===== config.mk =====
export PLATFORM = asap7
export DESIGN_NAME = vga_rect_compositor_flat
export DESIGN_NICKNAME = d
export VERILOG_FILES = /design/src/rtl/vga_rect_compositor_if.sv /design/src/rtl/vga_rect_compositor.sv /design/src/flat_wrapper.sv
export SDC_FILE = /design/constraint.sdc
export NUM_CORES = 1
export LEC_CHECK = 0
export ABC_AREA = 0
export BUFFER_PORTS_ARGS = -buffer_cell BUFx3_ASAP7_75t_R
export CAP_MARGIN = 5
export CORE_MARGIN = 1
export CORE_UTILIZATION = 55
export CORNER = BC
export DETAILED_ROUTE_END_ITERATION = 6
export PLACE_DENSITY = 0.79
export SETUP_SLACK_MARGIN = 20.0
export SYNTH_ARGS = -nofsm -noshare
export SYNTH_HDL_FRONTEND = slang
export SYNTH_SLANG_ARGS = --single-unit
export TNS_END_PERCENT = 50

===== constraint.sdc =====
# times in ps, capacitances in fF
create_clock -name i_CLK -period 462 [get_ports i_CLK]
set_input_delay 138.6 -clock i_CLK [delete_from_list [all_inputs] [get_ports i_CLK]]
set_output_delay 138.6 -clock i_CLK [all_outputs]
set_load 1 [all_outputs]

===== src/rtl/vga_rect_compositor_if.sv =====
// Pixel-stream bundle between the VGA timing generator, the rectangle
// compositor and the pin drivers.
// Flow control: none. One pixel position is presented on every i_CLK cycle.
// It is always accepted, and one colour leaves two cycles later.
// There is no valid/ready pair because the raster never stalls.
interface vga_rect_compositor_if #(
    parameter int NUM_RECTS  = 3,
    parameter int COLOR_BITS = 3
);
    // timing generator side
    logic                              i_hSync;
    logic                              i_vSync;
    logic [9:0]                        i_display_x_pos;
    logic [9:0]                        i_display_y_pos;
    // game-logic geometry (live values, latched once per frame)
    logic [10*NUM_RECTS-1:0]           i_rect_x_pos;
    logic [10*NUM_RECTS-1:0]           i_rect_y_pos;
    logic [10*NUM_RECTS-1:0]           i_rect_w;
    logic [10*NUM_RECTS-1:0]           i_rect_h;
    logic [NUM_RECTS-1:0]              i_rect_en;
    logic [3*COLOR_BITS*NUM_RECTS-1:0] i_rect_color;
    logic [3*COLOR_BITS-1:0]           i_bg_color;
    // pin-driver side
    logic [COLOR_BITS-1:0]             o_red;
    logic [COLOR_BITS-1:0]             o_green;
    logic [COLOR_BITS-1:0]             o_blue;
    logic                              o_hSync;
    logic                              o_vSync;
    logic                              o_frame_start;
    logic [NUM_RECTS-1:0]              o_collision;

    modport master (
        output i_hSync, i_vSync, i_display_x_pos, i_display_y_pos,
        output i_rect_x_pos, i_rect_y_pos, i_rect_w, i_rect_h,
        output i_rect_en, i_rect_color, i_bg_color,
        input  o_red, o_green, o_blue, o_hSync, o_vSync,
        input  o_frame_start, o_collision
    );

    modport slave (
        input  i_hSync, i_vSync, i_display_x_pos, i_display_y_pos,
        input  i_rect_x_pos, i_rect_y_pos, i_rect_w, i_rect_h,
        input  i_rect_en, i_rect_color, i_bg_color,
        output o_red, o_green, o_blue, o_hSync, o_vSync,
        output o_frame_start, o_collision
    );
endinterface


===== src/rtl/vga_rect_compositor.sv =====
// Composites NUM_RECTS rectangles over a background colour.
// Geometry is shadowed once per frame at the start of vertical blanking.
// The pixel path is two registered stages: hit test, then priority select.
// Syncs travel through the same two stages.
// Optional macro VGA_RECT_COMPOSITOR_COLLISION_EN adds per-frame overlap
// flags between rect 0 and every other rect. Without it, o_collision is 0.
module vga_rect_compositor #(
    parameter int NUM_RECTS  = 3,
    parameter int COLOR_BITS = 3,
    parameter int H_ACTIVE   = 640,
    parameter int V_ACTIVE   = 480
) (
    input logic                  i_CLK,
    input logic                  i_RST,
    vga_rect_compositor_if.slave bus
);
    localparam int CW = 3 * COLOR_BITS;

    // Latch point: first cycle of vertical blanking.
    logic latch;
    assign latch = (bus.i_display_x_pos == 10'd0) &&
                   (bus.i_display_y_pos == 10'(V_ACTIVE));

    logic [10*NUM_RECTS-1:0] sh_x;
    logic [10*NUM_RECTS-1:0] sh_y;
    logic [10*NUM_RECTS-1:0] sh_w;
    logic [10*NUM_RECTS-1:0] sh_h;
    logic [NUM_RECTS-1:0]    sh_en;
    logic [CW*NUM_RECTS-1:0] sh_color;
    logic [CW-1:0]           sh_bg;
    logic                    frame_start_q;

    // Shadow geometry: copy live inputs only at the latch point.
    always_ff @(posedge i_CLK) begin
        if (i_RST) begin
            sh_x          <= '0;
            sh_y          <= '0;
            sh_w          <= '0;
            sh_h          <= '0;
            sh_en         <= '0;
            sh_color      <= '0;
            sh_bg         <= '0;
            frame_start_q <= 1'b0;
        end else begin
            frame_start_q <= latch;
            if (latch) begin
                sh_x     <= bus.i_rect_x_pos;
                sh_y     <= bus.i_rect_y_pos;
                sh_w     <= bus.i_rect_w;
                sh_h     <= bus.i_rect_h;
                sh_en    <= bus.i_rect_en;
                sh_color <= bus.i_rect_color;
                sh_bg    <= bus.i_bg_color;
            end
        end
    end

    // Stage 1 combinational hit test.
    // The edges are widened to 11 bits so that X+W cannot wrap.
    logic [10:0]          px11;
    logic [10:0]          py11;
    logic [NUM_RECTS-1:0] hit_c;
    logic                 onscreen_c;

    assign px11 = {1'b0, bus.i_display_x_pos};
    assign py11 = {1'b0, bus.i_display_y_pos};

    // Per-rect containment check: left/top inclusive, right/bottom exclusive.
    always_comb begin
        hit_c = '0;
        for (int k = 0; k < NUM_RECTS; k++) begin
            hit_c[k] = sh_en[k] &&
                (px11 >= {1'b0, sh_x[10*k +: 10]}) &&
                (px11 <  ({1'b0, sh_x[10*k +: 10]} + {1'b0, sh_w[10*k +: 10]})) &&
                (py11 >= {1'b0, sh_y[10*k +: 10]}) &&
                (py11 <  ({1'b0, sh_y[10*k +: 10]} + {1'b0, sh_h[10*k +: 10]}));
        end
    end

    assign onscreen_c = (bus.i_display_x_pos < 10'(H_ACTIVE)) &&
                        (bus.i_display_y_pos < 10'(V_ACTIVE));

    logic [NUM_RECTS-1:0] s1_hit;
    logic                 s1_on;
    logic                 s1_hs;
    logic                 s1_vs;

    // Stage 1 register: hit vector, onscreen flag, syncs.
    always_ff @(posedge i_CLK) begin
        if (i_RST) begin
            s1_hit <= '0;
            s1_on  <= 1'b0;
            s1_hs  <= 1'b1;
            s1_vs  <= 1'b1;
        end else begin
            s1_hit <= hit_c;
            s1_on  <= onscreen_c;
            s1_hs  <= bus.i_hSync;
            s1_vs  <= bus.i_vSync;
        end
    end

    // Stage 2 combinational priority select.
    // The loop walks from the highest index down, so the lowest index wins.
    logic [CW-1:0] pix_c;
    always_comb begin
        pix_c = sh_bg;
        for (int k = NUM_RECTS - 1; k >= 0; k--) begin
            if (s1_hit[k]) begin
                pix_c = sh_color[CW*k +: CW];
            end
        end
        if (!s1_on) begin
            pix_c = '0;
        end
    end

    logic [CW-1:0] s2_pix;
    logic          s2_hs;
    logic          s2_vs;

    // Stage 2 register: final colour and syncs to the pins.
    always_ff @(posedge i_CLK) begin
        if (i_RST) begin
            s2_pix <= '0;
            s2_hs  <= 1'b1;
            s2_vs  <= 1'b1;
        end else begin
            s2_pix <= pix_c;
            s2_hs  <= s1_hs;
            s2_vs  <= s1_vs;
        end
    end

    assign bus.o_red         = s2_pix[3*COLOR_BITS-1 -: COLOR_BITS];
    assign bus.o_green       = s2_pix[2*COLOR_BITS-1 -: COLOR_BITS];
    assign bus.o_blue        = s2_pix[COLOR_BITS-1:0];
    assign bus.o_hSync       = s2_hs;
    assign bus.o_vSync       = s2_vs;
    assign bus.o_frame_start = frame_start_q;

`ifdef VGA_RECT_COMPOSITOR_COLLISION_EN
    logic [NUM_RECTS-1:0] coll_now;
    logic [NUM_RECTS-1:0] coll_acc;
    logic [NUM_RECTS-1:0] coll_q;

    // Overlap with rect 0 on the onscreen pixel currently in stage 1.
    always_comb begin
        coll_now = '0;
        for (int k = 1; k < NUM_RECTS; k++) begin
            coll_now[k] = s1_on && s1_hit[0] && s1_hit[k];
        end
    end

    // Per-frame accumulator.
    // At the latch point it is published, then restarted with the pixel
    // that is evaluated on that same cycle.
    always_ff @(posedge i_CLK) begin
        if (i_RST) begin
            coll_acc <= '0;
            coll_q   <= '0;
        end else if (latch) begin
            coll_q   <= coll_acc;
            coll_acc <= coll_now;
        end else begin
            coll_acc <= coll_acc | coll_now;
        end
    end

    assign bus.o_collision = coll_q;
`else
    assign bus.o_collision = '0;
`endif
endmodule


===== src/flat_wrapper.sv =====
// flat-port wrapper written by rule: the top's interface ports become plain ports
module vga_rect_compositor_flat 
#(
    parameter int NUM_RECTS  = 3,
    parameter int COLOR_BITS = 3,
    parameter int H_ACTIVE   = 640,
    parameter int V_ACTIVE   = 480
)
  (i_CLK, i_RST, bus_i_hSync, bus_i_vSync, bus_i_display_x_pos, bus_i_display_y_pos, bus_i_rect_x_pos, bus_i_rect_y_pos, bus_i_rect_w, bus_i_rect_h, bus_i_rect_en, bus_i_rect_color, bus_i_bg_color, bus_o_red, bus_o_green, bus_o_blue, bus_o_hSync, bus_o_vSync, bus_o_frame_start, bus_o_collision);
  vga_rect_compositor_if #(.NUM_RECTS(NUM_RECTS), .COLOR_BITS(COLOR_BITS)) bus_i ();
  input logic i_CLK;
  input logic i_RST;
  input wire logic [$bits(bus_i.i_hSync)-1:0] bus_i_hSync;
  input wire logic [$bits(bus_i.i_vSync)-1:0] bus_i_vSync;
  input wire logic [$bits(bus_i.i_display_x_pos)-1:0] bus_i_display_x_pos;
  input wire logic [$bits(bus_i.i_display_y_pos)-1:0] bus_i_display_y_pos;
  input wire logic [$bits(bus_i.i_rect_x_pos)-1:0] bus_i_rect_x_pos;
  input wire logic [$bits(bus_i.i_rect_y_pos)-1:0] bus_i_rect_y_pos;
  input wire logic [$bits(bus_i.i_rect_w)-1:0] bus_i_rect_w;
  input wire logic [$bits(bus_i.i_rect_h)-1:0] bus_i_rect_h;
  input wire logic [$bits(bus_i.i_rect_en)-1:0] bus_i_rect_en;
  input wire logic [$bits(bus_i.i_rect_color)-1:0] bus_i_rect_color;
  input wire logic [$bits(bus_i.i_bg_color)-1:0] bus_i_bg_color;
  output wire logic [$bits(bus_i.o_red)-1:0] bus_o_red;
  output wire logic [$bits(bus_i.o_green)-1:0] bus_o_green;
  output wire logic [$bits(bus_i.o_blue)-1:0] bus_o_blue;
  output wire logic [$bits(bus_i.o_hSync)-1:0] bus_o_hSync;
  output wire logic [$bits(bus_i.o_vSync)-1:0] bus_o_vSync;
  output wire logic [$bits(bus_i.o_frame_start)-1:0] bus_o_frame_start;
  output wire logic [$bits(bus_i.o_collision)-1:0] bus_o_collision;
  assign bus_i.i_hSync = bus_i_hSync;
  assign bus_i.i_vSync = bus_i_vSync;
  assign bus_i.i_display_x_pos = bus_i_display_x_pos;
  assign bus_i.i_display_y_pos = bus_i_display_y_pos;
  assign bus_i.i_rect_x_pos = bus_i_rect_x_pos;
  assign bus_i.i_rect_y_pos = bus_i_rect_y_pos;
  assign bus_i.i_rect_w = bus_i_rect_w;
  assign bus_i.i_rect_h = bus_i_rect_h;
  assign bus_i.i_rect_en = bus_i_rect_en;
  assign bus_i.i_rect_color = bus_i_rect_color;
  assign bus_i.i_bg_color = bus_i_bg_color;
  assign bus_o_red = bus_i.o_red;
  assign bus_o_green = bus_i.o_green;
  assign bus_o_blue = bus_i.o_blue;
  assign bus_o_hSync = bus_i.o_hSync;
  assign bus_o_vSync = bus_i.o_vSync;
  assign bus_o_frame_start = bus_i.o_frame_start;
  assign bus_o_collision = bus_i.o_collision;
  vga_rect_compositor #(.NUM_RECTS(NUM_RECTS), .COLOR_BITS(COLOR_BITS), .H_ACTIVE(H_ACTIVE), .V_ACTIVE(V_ACTIVE)) u_core (.i_CLK(i_CLK), .i_RST(i_RST), .bus(bus_i));
endmodule

# Word level (Yosys, flattened, before mapping)
# Cells that the tools add are included.
dict set report totals {
  ff_bits 177
  input_bits 183
  out_inout_bits 15
}
dict set report op_classes {
  add_sub_neg 6
  magnitude_cmp 14
  n_eq_ne 1
  muxes 3
  bitwise_logic 1
  reduce_logical 16
}
# op count
set ops {}
lappend ops {{$add 10x10->11} 6}
lappend ops {{$lt 10x11->1} 6}
lappend ops {{$ge 10x10->1} 6}
lappend ops {{$mux 9} 3}
lappend ops {{$logic_and 1x1->1} 14}
lappend ops {{$eq 10x9->1 const B} 1}
lappend ops {{$logic_not 10->1} 1}
lappend ops {{$lt 10x10->1 const B} 1}
lappend ops {{$lt 10x9->1 const B} 1}
lappend ops {{$reduce_or 2->1} 1}
lappend ops {{$not 1->1} 1}

# Depth between registers and ports, before layout
# Gate-level depths: netlist (run 1).
dict set report depth {
  word_depth 5
  mapped_depth 15
}

# Worst setup path after synthesis (run 1)
# Ideal clock, no wire load.
dict set report synth_timing {
  kind {in2reg}
  startpoint {input bus_i_display_y_pos[0]}
  endpoint {register u_core.s1_hit[1]}
  setup_time_ps 10.1
  t_arrival_ps 373.7
  required_time_ps 451.9
  slack_ps 78.2
  cell_stages 11
  cell_sequence {BUFx6f -> OR2x2 -> MAJx2 -> AO221x1 -> AO221x1 -> AO22x1 -> AO222x2 -> OA211x2 -> OA211x2 -> OA211x2 -> OA211x2}
}
dict set report synth_between {
  elab_chain_len 3
}
# element line_no
set synth_lines {}
lappend synth_lines {{start, declared} flat_wrapper.sv:16} ;# input wire logic [$bits(bus_i.i_display_y_pos)-1:0] bus_i_display_y_pos;
lappend synth_lines {{$ge 10x10->1} vga_rect_compositor.sv:75} ;# (py11 >= {1'b0, sh_y[10*k +: 10]}) &&
lappend synth_lines {{$logic_and 1x1->1} vga_rect_compositor.sv:74} ;# (px11 < ({1'b0, sh_x[10*k +: 10]} + {1'b0, sh_w[10*k +: 10]})) &&
lappend synth_lines {{$logic_and 1x1->1 (*)} vga_rect_compositor.sv:75}
lappend synth_lines {{end signal, assigned} vga_rect_compositor.sv:96} ;# s1_hit <= hit_c;
lappend synth_lines {{end, declared} vga_rect_compositor.sv:83} ;# logic [NUM_RECTS-1:0] s1_hit;
# Every way passes the cells marked *; elsewhere a longest branch is shown, timed or not.
# A chain may end at the register's enable or synchronous reset.

# Final worst setup path (run 1)
dict set report layout_timing {
  startpoint {register u_core.sh_y[11]}
  endpoint {register u_core.s1_hit[1]}
}
dict set report layout_between {
  elab_chain_len 3
}
# element line_no
set layout_lines {}
lappend layout_lines {{start, declared} vga_rect_compositor.sv:25} ;# logic [10*NUM_RECTS-1:0] sh_y;
lappend layout_lines {{start signal, assigned} vga_rect_compositor.sv:48} ;# sh_y <= bus.i_rect_y_pos;
lappend layout_lines {{$add 10x10->11 or $ge 10x10->1 (tied branches)} {vga_rect_compositor.sv:76, vga_rect_compositor.sv:75}}
lappend layout_lines {{$lt 10x11->1 or $logic_and 1x1->1 (tied branches)} {vga_rect_compositor.sv:76, vga_rect_compositor.sv:74}}
lappend layout_lines {{$logic_and 1x1->1 (*)} vga_rect_compositor.sv:75}
# Marked as above.

==> results.ini, run 1 <==
[outcome]
outcome = finished, final reports clean

[route]
wl_m2_mm = 1.345
vias = 11757
wl_m4_um = 303
drc = 0
postRouteAntennaNets = 0
wl_per_cell_um = 2.236
route.m3.wl_mm = 1.531
viasPerCell = 7.864
wl_mm = 3.343
first_pass_iters = 4
drt_iter0_markers = 293

[critical_path]
path_cells = OA22x2 -> OA22x2 -> OR2x2 -> FAx1 -> INVx1 -> AOI21x1 -> AO22x1 -> OR3x1 -> MAJx2 -> MAJx2 -> MAJx2 -> OA22x2 -> OA211x2 -> OA211x2
critPathSlowestCell = DFFHQNx1
crit_buf_inv = 1
startpoint_type = flip-flop
cp-end-kind = flip-flop
cpPeakStageDelay_ps = 53
cp_top_family = compound AO/OA/AOI/OAI gates
path_max_fanout = 5
arrival_ps = 430
required_ps = 524
worstSetupPathType = reg -> reg

[clocking]
numCtsBuffers = 17
postCtsSetupBuffers = 0
cts.sinks = 177
clk_latency_ps = 68
ctsResizeCount = 0
clockRootBuffer = BUFx4
htree_levels = 4
cts_buffer_depth = 2
clk_pin_slew_ps = 15
cts_tree = done
hold_buffers = 0

[global_routing]
gr-usage-all-layers_pct = 10.83
gr-total-overflow = 0
grt_pass1_wl_mm = 5.170
grt_max_degree = 147
first_global_vias = 10598

[die]
rows = 63
pin_count = 198
initial_core_util_pct = 55.98
die_area_um2 = 371.3
die_width_um = 19.27
core_area_um2 = 293.0
die_y_um = 19.27

[cells_and_area]
antennaDiodeCount = 0
nFillCells = 1530
drive_above_1_share_pct = 54.49
finish.utilization_pct = 63.05
multi_input_area_um2 = 100.2
nNetsFinal = 1545
syn_to_final_growth_pct = 12.63
stdcell_count = 1495
regArea_um2 = 51.61

[synth]
yosysSeqAreaShare_pct = 31.47
ys_async_sr_fraction_pct = 0
yosys.area_share.simple_pct = 17.30
syn-mean-instance-area_um2 = 0.1317
synth-xor-area-share_pct = 10.30
synth_cell_types = 41
synthCells = 1245
ys.flop_type = DFFHQNx1
ys_warn_count = 1
synthAdderAreaFrac_pct = 7.627
synth-seq-cells = 177
syn_area_um2 = 164.0
synth_compound_area_share_pct = 25.80
synth_comb_area_leader = compound AO/OA/AOI/OAI gates

[place]
dp_worst_setup_slack_ps = 64.36
port-buffer-count = 194
dp_hpwl_mm = 2.453
routabilityCongestion = 0.5502
placed_cells = 1463

[sta]
setup_viol = 0
finalMaxSlewViolations = 0
period_minus_slack_ps = 368.2
worst_slack_ps = 93.80
fmax_mhz = 2716
fin_worst_skew_ps = 6.056
hold_viol_final = 0
worst_pin_slew_ps = 179.2
setup-tns-final_ps = 0
rsz0062_at_grt = false
max_slew_margin_pct = 44.00
final.period_utilization_pct = 79.70

[flow_run]
max_cap_viol_count = 0

[pwr]
peakVddDrop_v = 0.002744
p_leak_nw = 130.8
p_per_area_nw_per_um2 = 6830

[worst_hold_path]
hp-class = reg -> reg

==> where the power goes <==
part           leakage (nW)  internal (mW)  switching [mW]
Sequential             29.1          0.577        0.000297
Clock                  6.03          0.330           0.266
Combinational          95.6         0.0522          0.0360
==> layout make-up <==
class,count,share of cell area (%)
tie cells,3,0.07103
clock buffers,21,2.660
repair buffers,200,9.723
multi-input cells,864,54.21
well taps,126,1.989
flip-flops and latches,177,27.94
clock inverters,11,1.200
inverters,93,2.210
==> registers in the layout, summed over array words and instances (netlist names) <==
signal and count:
u_core.s1_hit 3, u_core.sh_y 30, u_core.sh_en 3, u_core.bus.o_vSync 1, u_core.bus.o_hSync 1, u_core.s2_pix 9
u_core.bus.o_frame_start 1, u_core.sh_h 30, u_core.s1_vs 1, u_core.sh_w 30, u_core.sh_bg 9, u_core.s1_hs 1
u_core.s1_on 1, u_core.sh_x 30, u_core.sh_color 27
==> metrics by stage <==
stage | hold slack (ps) | area [µm²] | power, mW
2_1_floorplan | 30.38 | 164.1 | 0.6366
3_3_place_gp | 30.70 | 177.6 | 0.6859
3_5_place_dp | 31.17 | 177.6 | 0.6858
4_1_cts | 29.55 | 184.7 | 1.269
5_1_grt | 30.74 | 184.7 | 1.288
6_report | 29.20 | 184.7 | 1.262
==> final timing paths <==
path	start	end	slack [ps]	cells past startpoint
setup / recovery	u_core.sh_y[11]$_SDFFE_PP0P_	u_core.s1_hit[1]$_SDFF_PP0_	94	14
hold / removal	u_core.s1_hs$_SDFF_PP1_	u_core.bus.o_hSync$_SDFF_PP1_	29	1
setup reg to reg	u_core.sh_y[11]$_SDFFE_PP0P_	u_core.s1_hit[1]$_SDFF_PP0_	94	14
hold reg to reg	u_core.s1_hs$_SDFF_PP1_	u_core.bus.o_hSync$_SDFF_PP1_	29	1
==> layout by cell type (no fill, tap or decap), types with 11 or more instances in the layout <==
| cell type | count |
|---|---|
| OA211x2 | 214 |
| BUFx3 | 197 |
| NAND2x1 | 189 |
| DFFHQNx1 | 177 |
| INVx1 | 92 |
| MAJx2 | 86 |
| XNOR2x2 | 71 |
| OR2x2 | 39 |
| XOR2x2 | 30 |
| AO21x1 | 29 |
| OA21x2 | 22 |
| AND2x2 | 21 |
| OR3x1 | 18 |
| AO221x1 | 16 |
| BUFx10 | 16 |
| OA22x2 | 15 |
| AO22x1 | 13 |
| NOR2x1 | 12 |
| OAI21x1 | 11 |
| AND3x1 | 11 |
==> cell usage after synthesis (2+ instances only) <==
library cell	instances	area share (%)
AOI21x1	6	0.43
XNOR2x2	71	6.9
INVx1	93	2.5
BUFx2	102	4.5
AO222x2	2	0.21
AO21x1	29	1.5
BUFx3	7	0.37
OR2x2	39	2.1
AND3x1	11	0.59
XNOR2x1	4	0.43
MAJx2	86	6.9
OR3x1	19	1.0
NAND2x1	189	10
OA21x2	22	1.4
OAI21x1	11	0.78
OA22x2	15	1.3
OAI22x1	4	0.36
OA31x2	4	0.53
NAND3x1	2	0.20
OR4x1	8	0.50
NOR2x1	12	0.64
AO221x1	16	1.4
OA211x2	214	15
DFFHQNx1	177	31
FAx1	6	0.75
OA222x2	4	0.43
AOI211x1	2	0.21
AOI22x1	3	0.27
AND4x1	4	0.25
XOR2x2	30	2.9
OR5x1	8	0.57
AO32x1	2	0.14
AO22x1	13	1.0
NOR3x1	2	0.20
AND2x2	21	1.1
AO211x2	2	0.28
==> per-layer routing <==
metal  global-route usage [%]  part of all wire, %
M2                      25.98                   40
M7                          0                    0
M4                      3.406                  9.1
M3                      20.00                   46
M5                      3.975                  4.8
M6                          0                    0
==> kinds of logic after synthesis <==
kind of cell,Yosys count
xor gates and xnor gates,105
and+or+nand+nor,316
adders and majority gates,92
AOI/OAI and AO/OA,351
other,1
DFF,177
buffers and inverters,203
Power figures use the tool's default switching activity.
==> inputs of run 2 (changes only) <==
- clock period: 462 -> 370 ps (I/O delays scaled with it)
==> run 2 against run 1 <==
Net effect: critical path depth unchanged; sequential power up 25%; register-to-register slack worse by 73 ps; power up 23%; worst hold slack worse by 0.45 ps; the run now ends with slew limit unresolved; critical endpoint unchanged; first-iteration DRC count up 11%.
==> results.ini, run 2 (synthesized netlist as in run 1, its figures left out) <==
[clocking]
htree_levels = 4  ; unchanged
cts.sinks = 177  ; unchanged
ctsResizeCount = 0  ; unchanged
clk_latency_ps = 66  ; was 68 ps
numCtsBuffers = 17  ; unchanged
cts_buffer_depth = 2  ; unchanged
clockRootBuffer = BUFx4  ; unchanged
hold_buffers = 0  ; unchanged
clk_pin_slew_ps = 15  ; about the same
cts_tree = done  ; unchanged

[route]
vias = 11788  ; was 11757
wl_m4_um = 338  ; was 303 µm
wl_per_cell_um = 2.225  ; was 2.236 µm
postRouteAntennaNets = 0  ; unchanged
drc = 0  ; unchanged
drt_iter0_markers = 325  ; was 293
wl_m2_mm = 1.309  ; was 1.345 mm
route.m3.wl_mm = 1.595  ; was 1.531 mm
viasPerCell = 7.760  ; was 7.864
first_pass_iters = 4  ; unchanged
wl_mm = 3.380  ; was 3.343 mm

[cells_and_area]
drive_above_1_share_pct = 55.28  ; was 54.49%
nNetsFinal = 1569  ; was 1545
stdcell_count = 1519  ; was 1495
antennaDiodeCount = 0  ; unchanged
nFillCells = 1555  ; was 1530
final_area_um2 = 186.7  ; was 184.7 µm²
final_common_cell = BUFx3  ; was OA211x2
final_cell_mix = 218 x BUFx3, 214 x OA211x2, 189 x NAND2x1  ; was 214 x OA211x2, 197 x BUFx3, 189 x NAND2x1
syn_to_final_growth_pct = 13.80  ; was 12.63%

[pwr]
power.total_mw = 1.550  ; was 1.262 mW
p_comb_share_pct = 7.3  ; was 7.0%
p_switching_mw = 0.3848  ; was 0.3024 mW
seqPwrFrac_pct = 46.5  ; was 45.8%
p_leak_nw = 133.9  ; was 130.8 nW
peakVddDrop_v = 0.003622  ; was 0.002744 V
p_per_area_nw_per_um2 = 8306  ; was 6830 nW/µm²
power_frac_clock_pct = 46.2  ; was 47.2%
swShare_pct = 24.82  ; was 23.96%
p_int_mw = 1.165  ; was 0.9593 mW

[die]
die_width_um = 19.27  ; unchanged
die_y_um = 19.27  ; unchanged
initial_core_util_pct = 55.98  ; unchanged
rows = 63  ; unchanged
core_area_um2 = 293.0  ; unchanged
pin_count = 198  ; unchanged
die_area_um2 = 371.3  ; unchanged

[sta]
period_minus_slack_ps = 349.6  ; was 368.2 ps
final.period_utilization_pct = 94.50  ; was 79.70%
finalMaxSlewViolations = 29  ; was 0
setup-tns-final_ps = 0  ; unchanged
hold_viol_final = 0  ; unchanged
fin_worst_skew_ps = 4.827  ; was 6.056 ps
setup_viol = 0  ; unchanged
fmax_mhz = 2860  ; was 2716 MHz
worst_slack_ps = 20.35  ; was 93.80 ps
rsz0062_at_grt = true  ; was false
max_slew_margin_pct = -5.381  ; was 44.00%
worst_pin_slew_ps = 337.2  ; was 179.2 ps

[place]
port-buffer-count = 194  ; unchanged
dp_hpwl_mm = 2.480  ; was 2.453 mm
dp_worst_setup_slack_ps = 13.80  ; was 64.36 ps
placed_cells = 1484  ; was 1463
routabilityCongestion = 0.5387  ; was 0.5502
placedInstanceArea_um2 = 179.6  ; was 177.6 µm²

[worst_hold_path]
hp-start = u_core.s1_hs$_SDFF_PP1_  ; unchanged
hp-class = reg -> reg  ; unchanged

[critical_path]
cp-end-kind = flip-flop  ; unchanged
critPathSlowestCell = DFFHQNx1  ; unchanged
required_ps = 432  ; was 524 ps
cp-startpoint = u_core.sh_y[11]$_SDFFE_PP0P_  ; unchanged
worstSetupPathType = reg -> reg  ; unchanged
path_cells = OA22x2 -> OA22x2 -> OR2x2 -> FAx1 -> INVx1 -> AOI21x1 -> AO22x1 -> OR3x1 -> MAJx2 -> MAJx2 -> MAJx2 -> OA22x2 -> OA211x2 -> OA211x2  ; unchanged
arrival_ps = 412  ; was 430 ps
path_max_fanout = 4  ; was 5
timing.rr.start = u_core.sh_y[11]$_SDFFE_PP0P_  ; unchanged
cpPeakStageDelay_ps = 45  ; was 53 ps
startpoint_type = flip-flop  ; unchanged

[outcome]
outcome = complete, but fails checks  ; was finished, final reports clean
violations = slew limit

[global_routing]
gr-usage-all-layers_pct = 11.04  ; was 10.83%
first_global_vias = 10914  ; was 10598
grt_max_degree = 164  ; was 147
grt_pass1_wl_mm = 5.292  ; was 5.170 mm
gr-total-overflow = 0  ; unchanged

[flow_run]
max_cap_viol_count = 0  ; unchanged

==> run 2: worst max-delay path, delay by kind of cell (launching register included) <==
family,cells,cell delay [ps]
AND/OR/NAND/NOR,2,42
AO/OA/AOI/OAI,7,139
flip-flops,1,45
buffers and inverters,1,18
adder cells (fa/ha/maj),4,101
==> run 2: repair_timing <==
item / in CTS / in global routing
pin swaps: 2 / 0
setup endpoints to repair: 2 / 3
hold endpoints to repair: 0 / 0
setup buffers: 2 / 1
==> run 2: layer usage <==
metal	up-vias	share of wire [%]	global-route usage, %
M1	4631	-	-
M2	6427	39	26.01
M3	610	47	21.27
M4	120	10	3.395
M5	0	4.0	3.450
M6	0	0	0
M7	-	0	0
==> run 2: power groups by stage <==
stage               sequential (mW)  combinational, mW  clock, mW
floorplan                     0.746             0.0493          0
global placement              0.746              0.113          0
detailed placement            0.746              0.113          0
CTS                           0.721              0.113      0.722
global route                  0.720              0.118      0.743
finish                        0.721              0.113      0.716
==> run 2: path summary, 6_finish.rpt <==
path / slack (ps) / to / depth (start not counted)
min reg2reg: 29 / u_core.bus.o_hSync$_SDFF_PP1_ / 1
min: 29 / u_core.bus.o_hSync$_SDFF_PP1_ / 1
max reg2reg: 20 / u_core.s1_hit[1]$_SDFF_PP0_ / 14
max: 20 / u_core.s1_hit[1]$_SDFF_PP0_ / 14
==> run 2: through the flow <==
step	hold slack [ps]	utilization, %
2_1_floorplan	30.38	-
3_3_place_gp	30.80	61.30
3_5_place_dp	30.75	61.30
4_1_cts	28.72	63.68
5_1_grt	28.82	63.71
6_report	28.75	63.71
==> run 2: cell type report <==
cell class / count / area (µm²) / area share, %
tie: 3 / 0.1312 / 0.07030
timing repair buffer: 224 / 20.24 / 10.84
inverter: 93 / 4.082 / 2.187
tap: 126 / 3.674 / 1.968
multi-input combinational: 864 / 100.2 / 53.65
clock inverter: 12 / 2.304 / 1.234
sequential: 177 / 51.61 / 27.65
clock buffer: 20 / 4.476 / 2.398
==> inputs of run 3 (changes only) <==
- GPL_TIMING_DRIVEN: not set -> 0
==> run 3 against run 2 <==
Net effect: combinational power increased by 6%; critical endpoint unchanged; register-to-register slack got worse by 7 ps; worst hold slack improved by 0.50 ps; fmax decreased by 2.0%; power decreased by 4.8%; sequential share of layout area decreased by 0.70 points; wire length increased by 11%; the flow now finishes without violations; final cell count increased by 5.7%; clock skew increased by 0.99 ps; global-route usage increased by 1.2 points.
==> results.ini, run 3 (synthesized netlist as in run 1, its figures left out) <==
[outcome]
outcome = finished, final reports clean  ; was complete, but fails checks

[die]
rows = 63  ; unchanged
die_y_um = 19.27  ; unchanged
die_width_um = 19.27  ; unchanged
initial_core_util_pct = 55.98  ; unchanged
pin_count = 198  ; unchanged
core_area_um2 = 293.0  ; unchanged
die_area_um2 = 371.3  ; unchanged

[worst_hold_path]
min_to = u_core.bus.o_vSync$_SDFF_PP1_  ; was u_core.bus.o_hSync$_SDFF_PP1_
hp-start = u_core.s1_vs$_SDFF_PP1_  ; was u_core.s1_hs$_SDFF_PP1_
worstHoldPathCells = 1  ; unchanged
hp-class = reg -> reg  ; unchanged

[route]
wl_mm = 3.736  ; was 3.380 mm
wl_per_cell_um = 2.328  ; was 2.225 µm
drc = 0  ; unchanged
vias = 12490  ; was 11788
viasPerCell = 7.782  ; was 7.760
drt_iter0_markers = 348  ; was 325
first_pass_iters = 4  ; unchanged
postRouteAntennaNets = 0  ; unchanged

[global_routing]
gr-usage-all-layers_pct = 12.22  ; was 11.04%
gr-total-overflow = 0  ; unchanged
grt_max_degree = 17  ; was 164
first_global_vias = 11449  ; was 10914
grt_pass1_wl_mm = 5.704  ; was 5.292 mm

[pwr]
power.total_mw = 1.475  ; was 1.550 mW
p_per_area_nw_per_um2 = 7699  ; was 8306 nW/µm²
peakVddDrop_v = 0.003726  ; was 0.003622 V
p_leak_nw = 138.5  ; was 133.9 nW

[place]
routabilityCongestion = 0.5755  ; was 0.5387
dp_worst_setup_slack_ps = -4.340  ; was 13.80 ps
dp_hpwl_mm = 2.824  ; was 2.480 mm
port-buffer-count = 187  ; was 194

[sta]
worst_slack_ps = 13.21  ; was 20.35 ps
finalMaxSlewViolations = 0  ; was 29
worst_pin_slew_ps = 55.38  ; was 337.2 ps
final.period_utilization_pct = 96.43  ; was 94.50%
max_slew_margin_pct = 82.69  ; was -5.381%
rsz0062_at_grt = true  ; unchanged
setup_viol = 0  ; unchanged
fin_worst_skew_ps = 5.813  ; was 4.827 ps
period_minus_slack_ps = 356.8  ; was 349.6 ps
hold_ws_ps = 29.25  ; was 28.75 ps
hold_viol_final = 0  ; unchanged
fmax_mhz = 2803  ; was 2860 MHz

[cells_and_area]
antennaDiodeCount = 0  ; unchanged
nNetsFinal = 1655  ; was 1569
drive_above_1_share_pct = 57.88  ; was 55.28%
syn_to_final_growth_pct = 16.84  ; was 13.80%
final_cell_mix = 214 x OA211x2, 207 x BUFx3, 189 x NAND2x1  ; was 218 x BUFx3, 214 x OA211x2, 189 x NAND2x1
final_common_cell = OA211x2  ; was BUFx3
finish.utilization_pct = 65.40  ; was 63.71%
nFillCells = 1515  ; was 1555

[critical_path]
critPathSlowestCell = DFFHQNx2  ; was DFFHQNx1
r2r_cells = 15  ; was 14
reg2reg_slack_ps = 13  ; was 20 ps
r2r_end = u_core.s1_hit[1]$_SDFF_PP0_  ; unchanged
required_ps = 432  ; about the same
timing.rr.start = u_core.sh_h[11]$_SDFFE_PP0P_  ; was u_core.sh_y[11]$_SDFFE_PP0P_
worstSetupPathType = reg -> reg  ; unchanged
startpoint_type = flip-flop  ; unchanged
path_max_fanout = 4  ; unchanged
cp-end-kind = flip-flop  ; unchanged
arrival_ps = 419  ; was 412 ps
path_cells = OA22x2 -> OA22x2 -> OR2x2 -> FAx1 -> INVx1 -> BUFx3 -> NAND2x1 -> AND4x1 -> OR3x1 -> MAJx2 -> MAJx2 -> MAJx2 -> OA22x2 -> OA211x2 -> OA211x2  ; was OA22x2 -> OA22x2 -> OR2x2 -> FAx1 -> INVx1 -> AOI21x1 -> AO22x1 -> OR3x1 -> MAJx2 -> MAJx2 -> MAJx2 -> OA22x2 -> OA211x2 -> OA211x2
cpPeakStageDelay_ps = 47  ; was 45 ps

[clocking]
htree_levels = 4  ; unchanged
cts_tree = done  ; unchanged
clockRootBuffer = BUFx4  ; unchanged
clk_latency_ps = 68  ; was 66 ps
numCtsBuffers = 17  ; unchanged
clk_pin_slew_ps = 15  ; about the same
cts_buffer_depth = 2  ; unchanged
cts.sinks = 177  ; unchanged

[flow_run]
max_cap_viol_count = 0  ; unchanged

[run 3: changes by cell type in the layout (fill, tap and decap cells not counted), moves of 3 or more]
cell    previous run  this run
BUFx2              0       104
BUFx24             3         0
BUFx3            218       207
BUFx6f             5         0
INVx8              3         0
[run 3: worst max-delay path by stage]
stage	startpoint	end	slack, ps	cells past startpoint
floorplan	bus_i_display_y_pos[0]	u_core.s1_hit[1]$_SDFF_PP0_	18	11
global placement	bus_i_display_y_pos[4]	u_core.s1_hit[1]$_SDFF_PP0_	-4	11
detailed placement	bus_i_display_y_pos[4]	u_core.s1_hit[1]$_SDFF_PP0_	-4	11
CTS	u_core.sh_h[11]$_SDFFE_PP0P_	u_core.s1_hit[1]$_SDFF_PP0_	19	15
global route	u_core.sh_h[0]$_SDFFE_PP0P_	u_core.s1_hit[0]$_SDFF_PP0_	8	15
finish	u_core.sh_h[11]$_SDFFE_PP0P_	u_core.s1_hit[1]$_SDFF_PP0_	13	15
[run 3: layer usage]
layer / up-vias / track usage, % / routed length [µm]
M2: 6770 / 28.89 / 1424
M3: 787 / 23.82 / 1773
M7: - / 0 / 0
M1: 4799 / - / -
M5: 0 / 4.153 / 163
M4: 134 / 2.915 / 373
M6: 0 / 0 / 0
[run 3: layout make-up]
class / count / area, µm² / share of cell area, %
Timing Repair Buffer: 200 / 17.50 / 9.130
Buffer: 110 / 8.311 / 4.337
Tap cell: 126 / 3.674 / 1.917
Inverter: 93 / 4.068 / 2.123
Clock inverter: 10 / 2.114 / 1.103
Clock buffer: 22 / 4.097 / 2.138
Multi-Input combinational cell: 864 / 100.1 / 52.24
Sequential cell: 177 / 51.64 / 26.95
Tie cell: 3 / 0.1312 / 0.06847
[run 3: power breakdown]
part	internal (mW)	switching, mW	leakage [nW]
clock network	0.328	0.307	4.70
logic	0.0705	0.0491	105
registers	0.721	0.000378	29.2
total	1.12	0.356	139
[run 3: worst max-delay path, delay by kind of cell, from the launching register on]
kind                     cells  cell delay [ps]
AO/OA/AOI/OAI                5              111
buffers and inverters        2               32
adder cells (fa/ha/maj)      4              103
flip-flops                   1               47
AND/OR/NAND/NOR              4               57
[run 3: what timing repair did]
action	CTS	global route
endpoints found under the setup margin	2	3
resized for setup	2	0
setup buffers	13	0
hold buffers	0	0
pin swaps	6	2
[run 3: metrics by stage]
step / TNS, ps / instances / instance area (µm²)
after floorplan: 0 / 1247 / 164.2
after global placement: -4.267 / 1560 / 184.3
after detailed placement: -4.340 / 1560 / 184.3
after CTS: 0 / 1605 / 191.6
after global routing: 0 / 1605 / 191.6
final: 0 / 1605 / 191.6
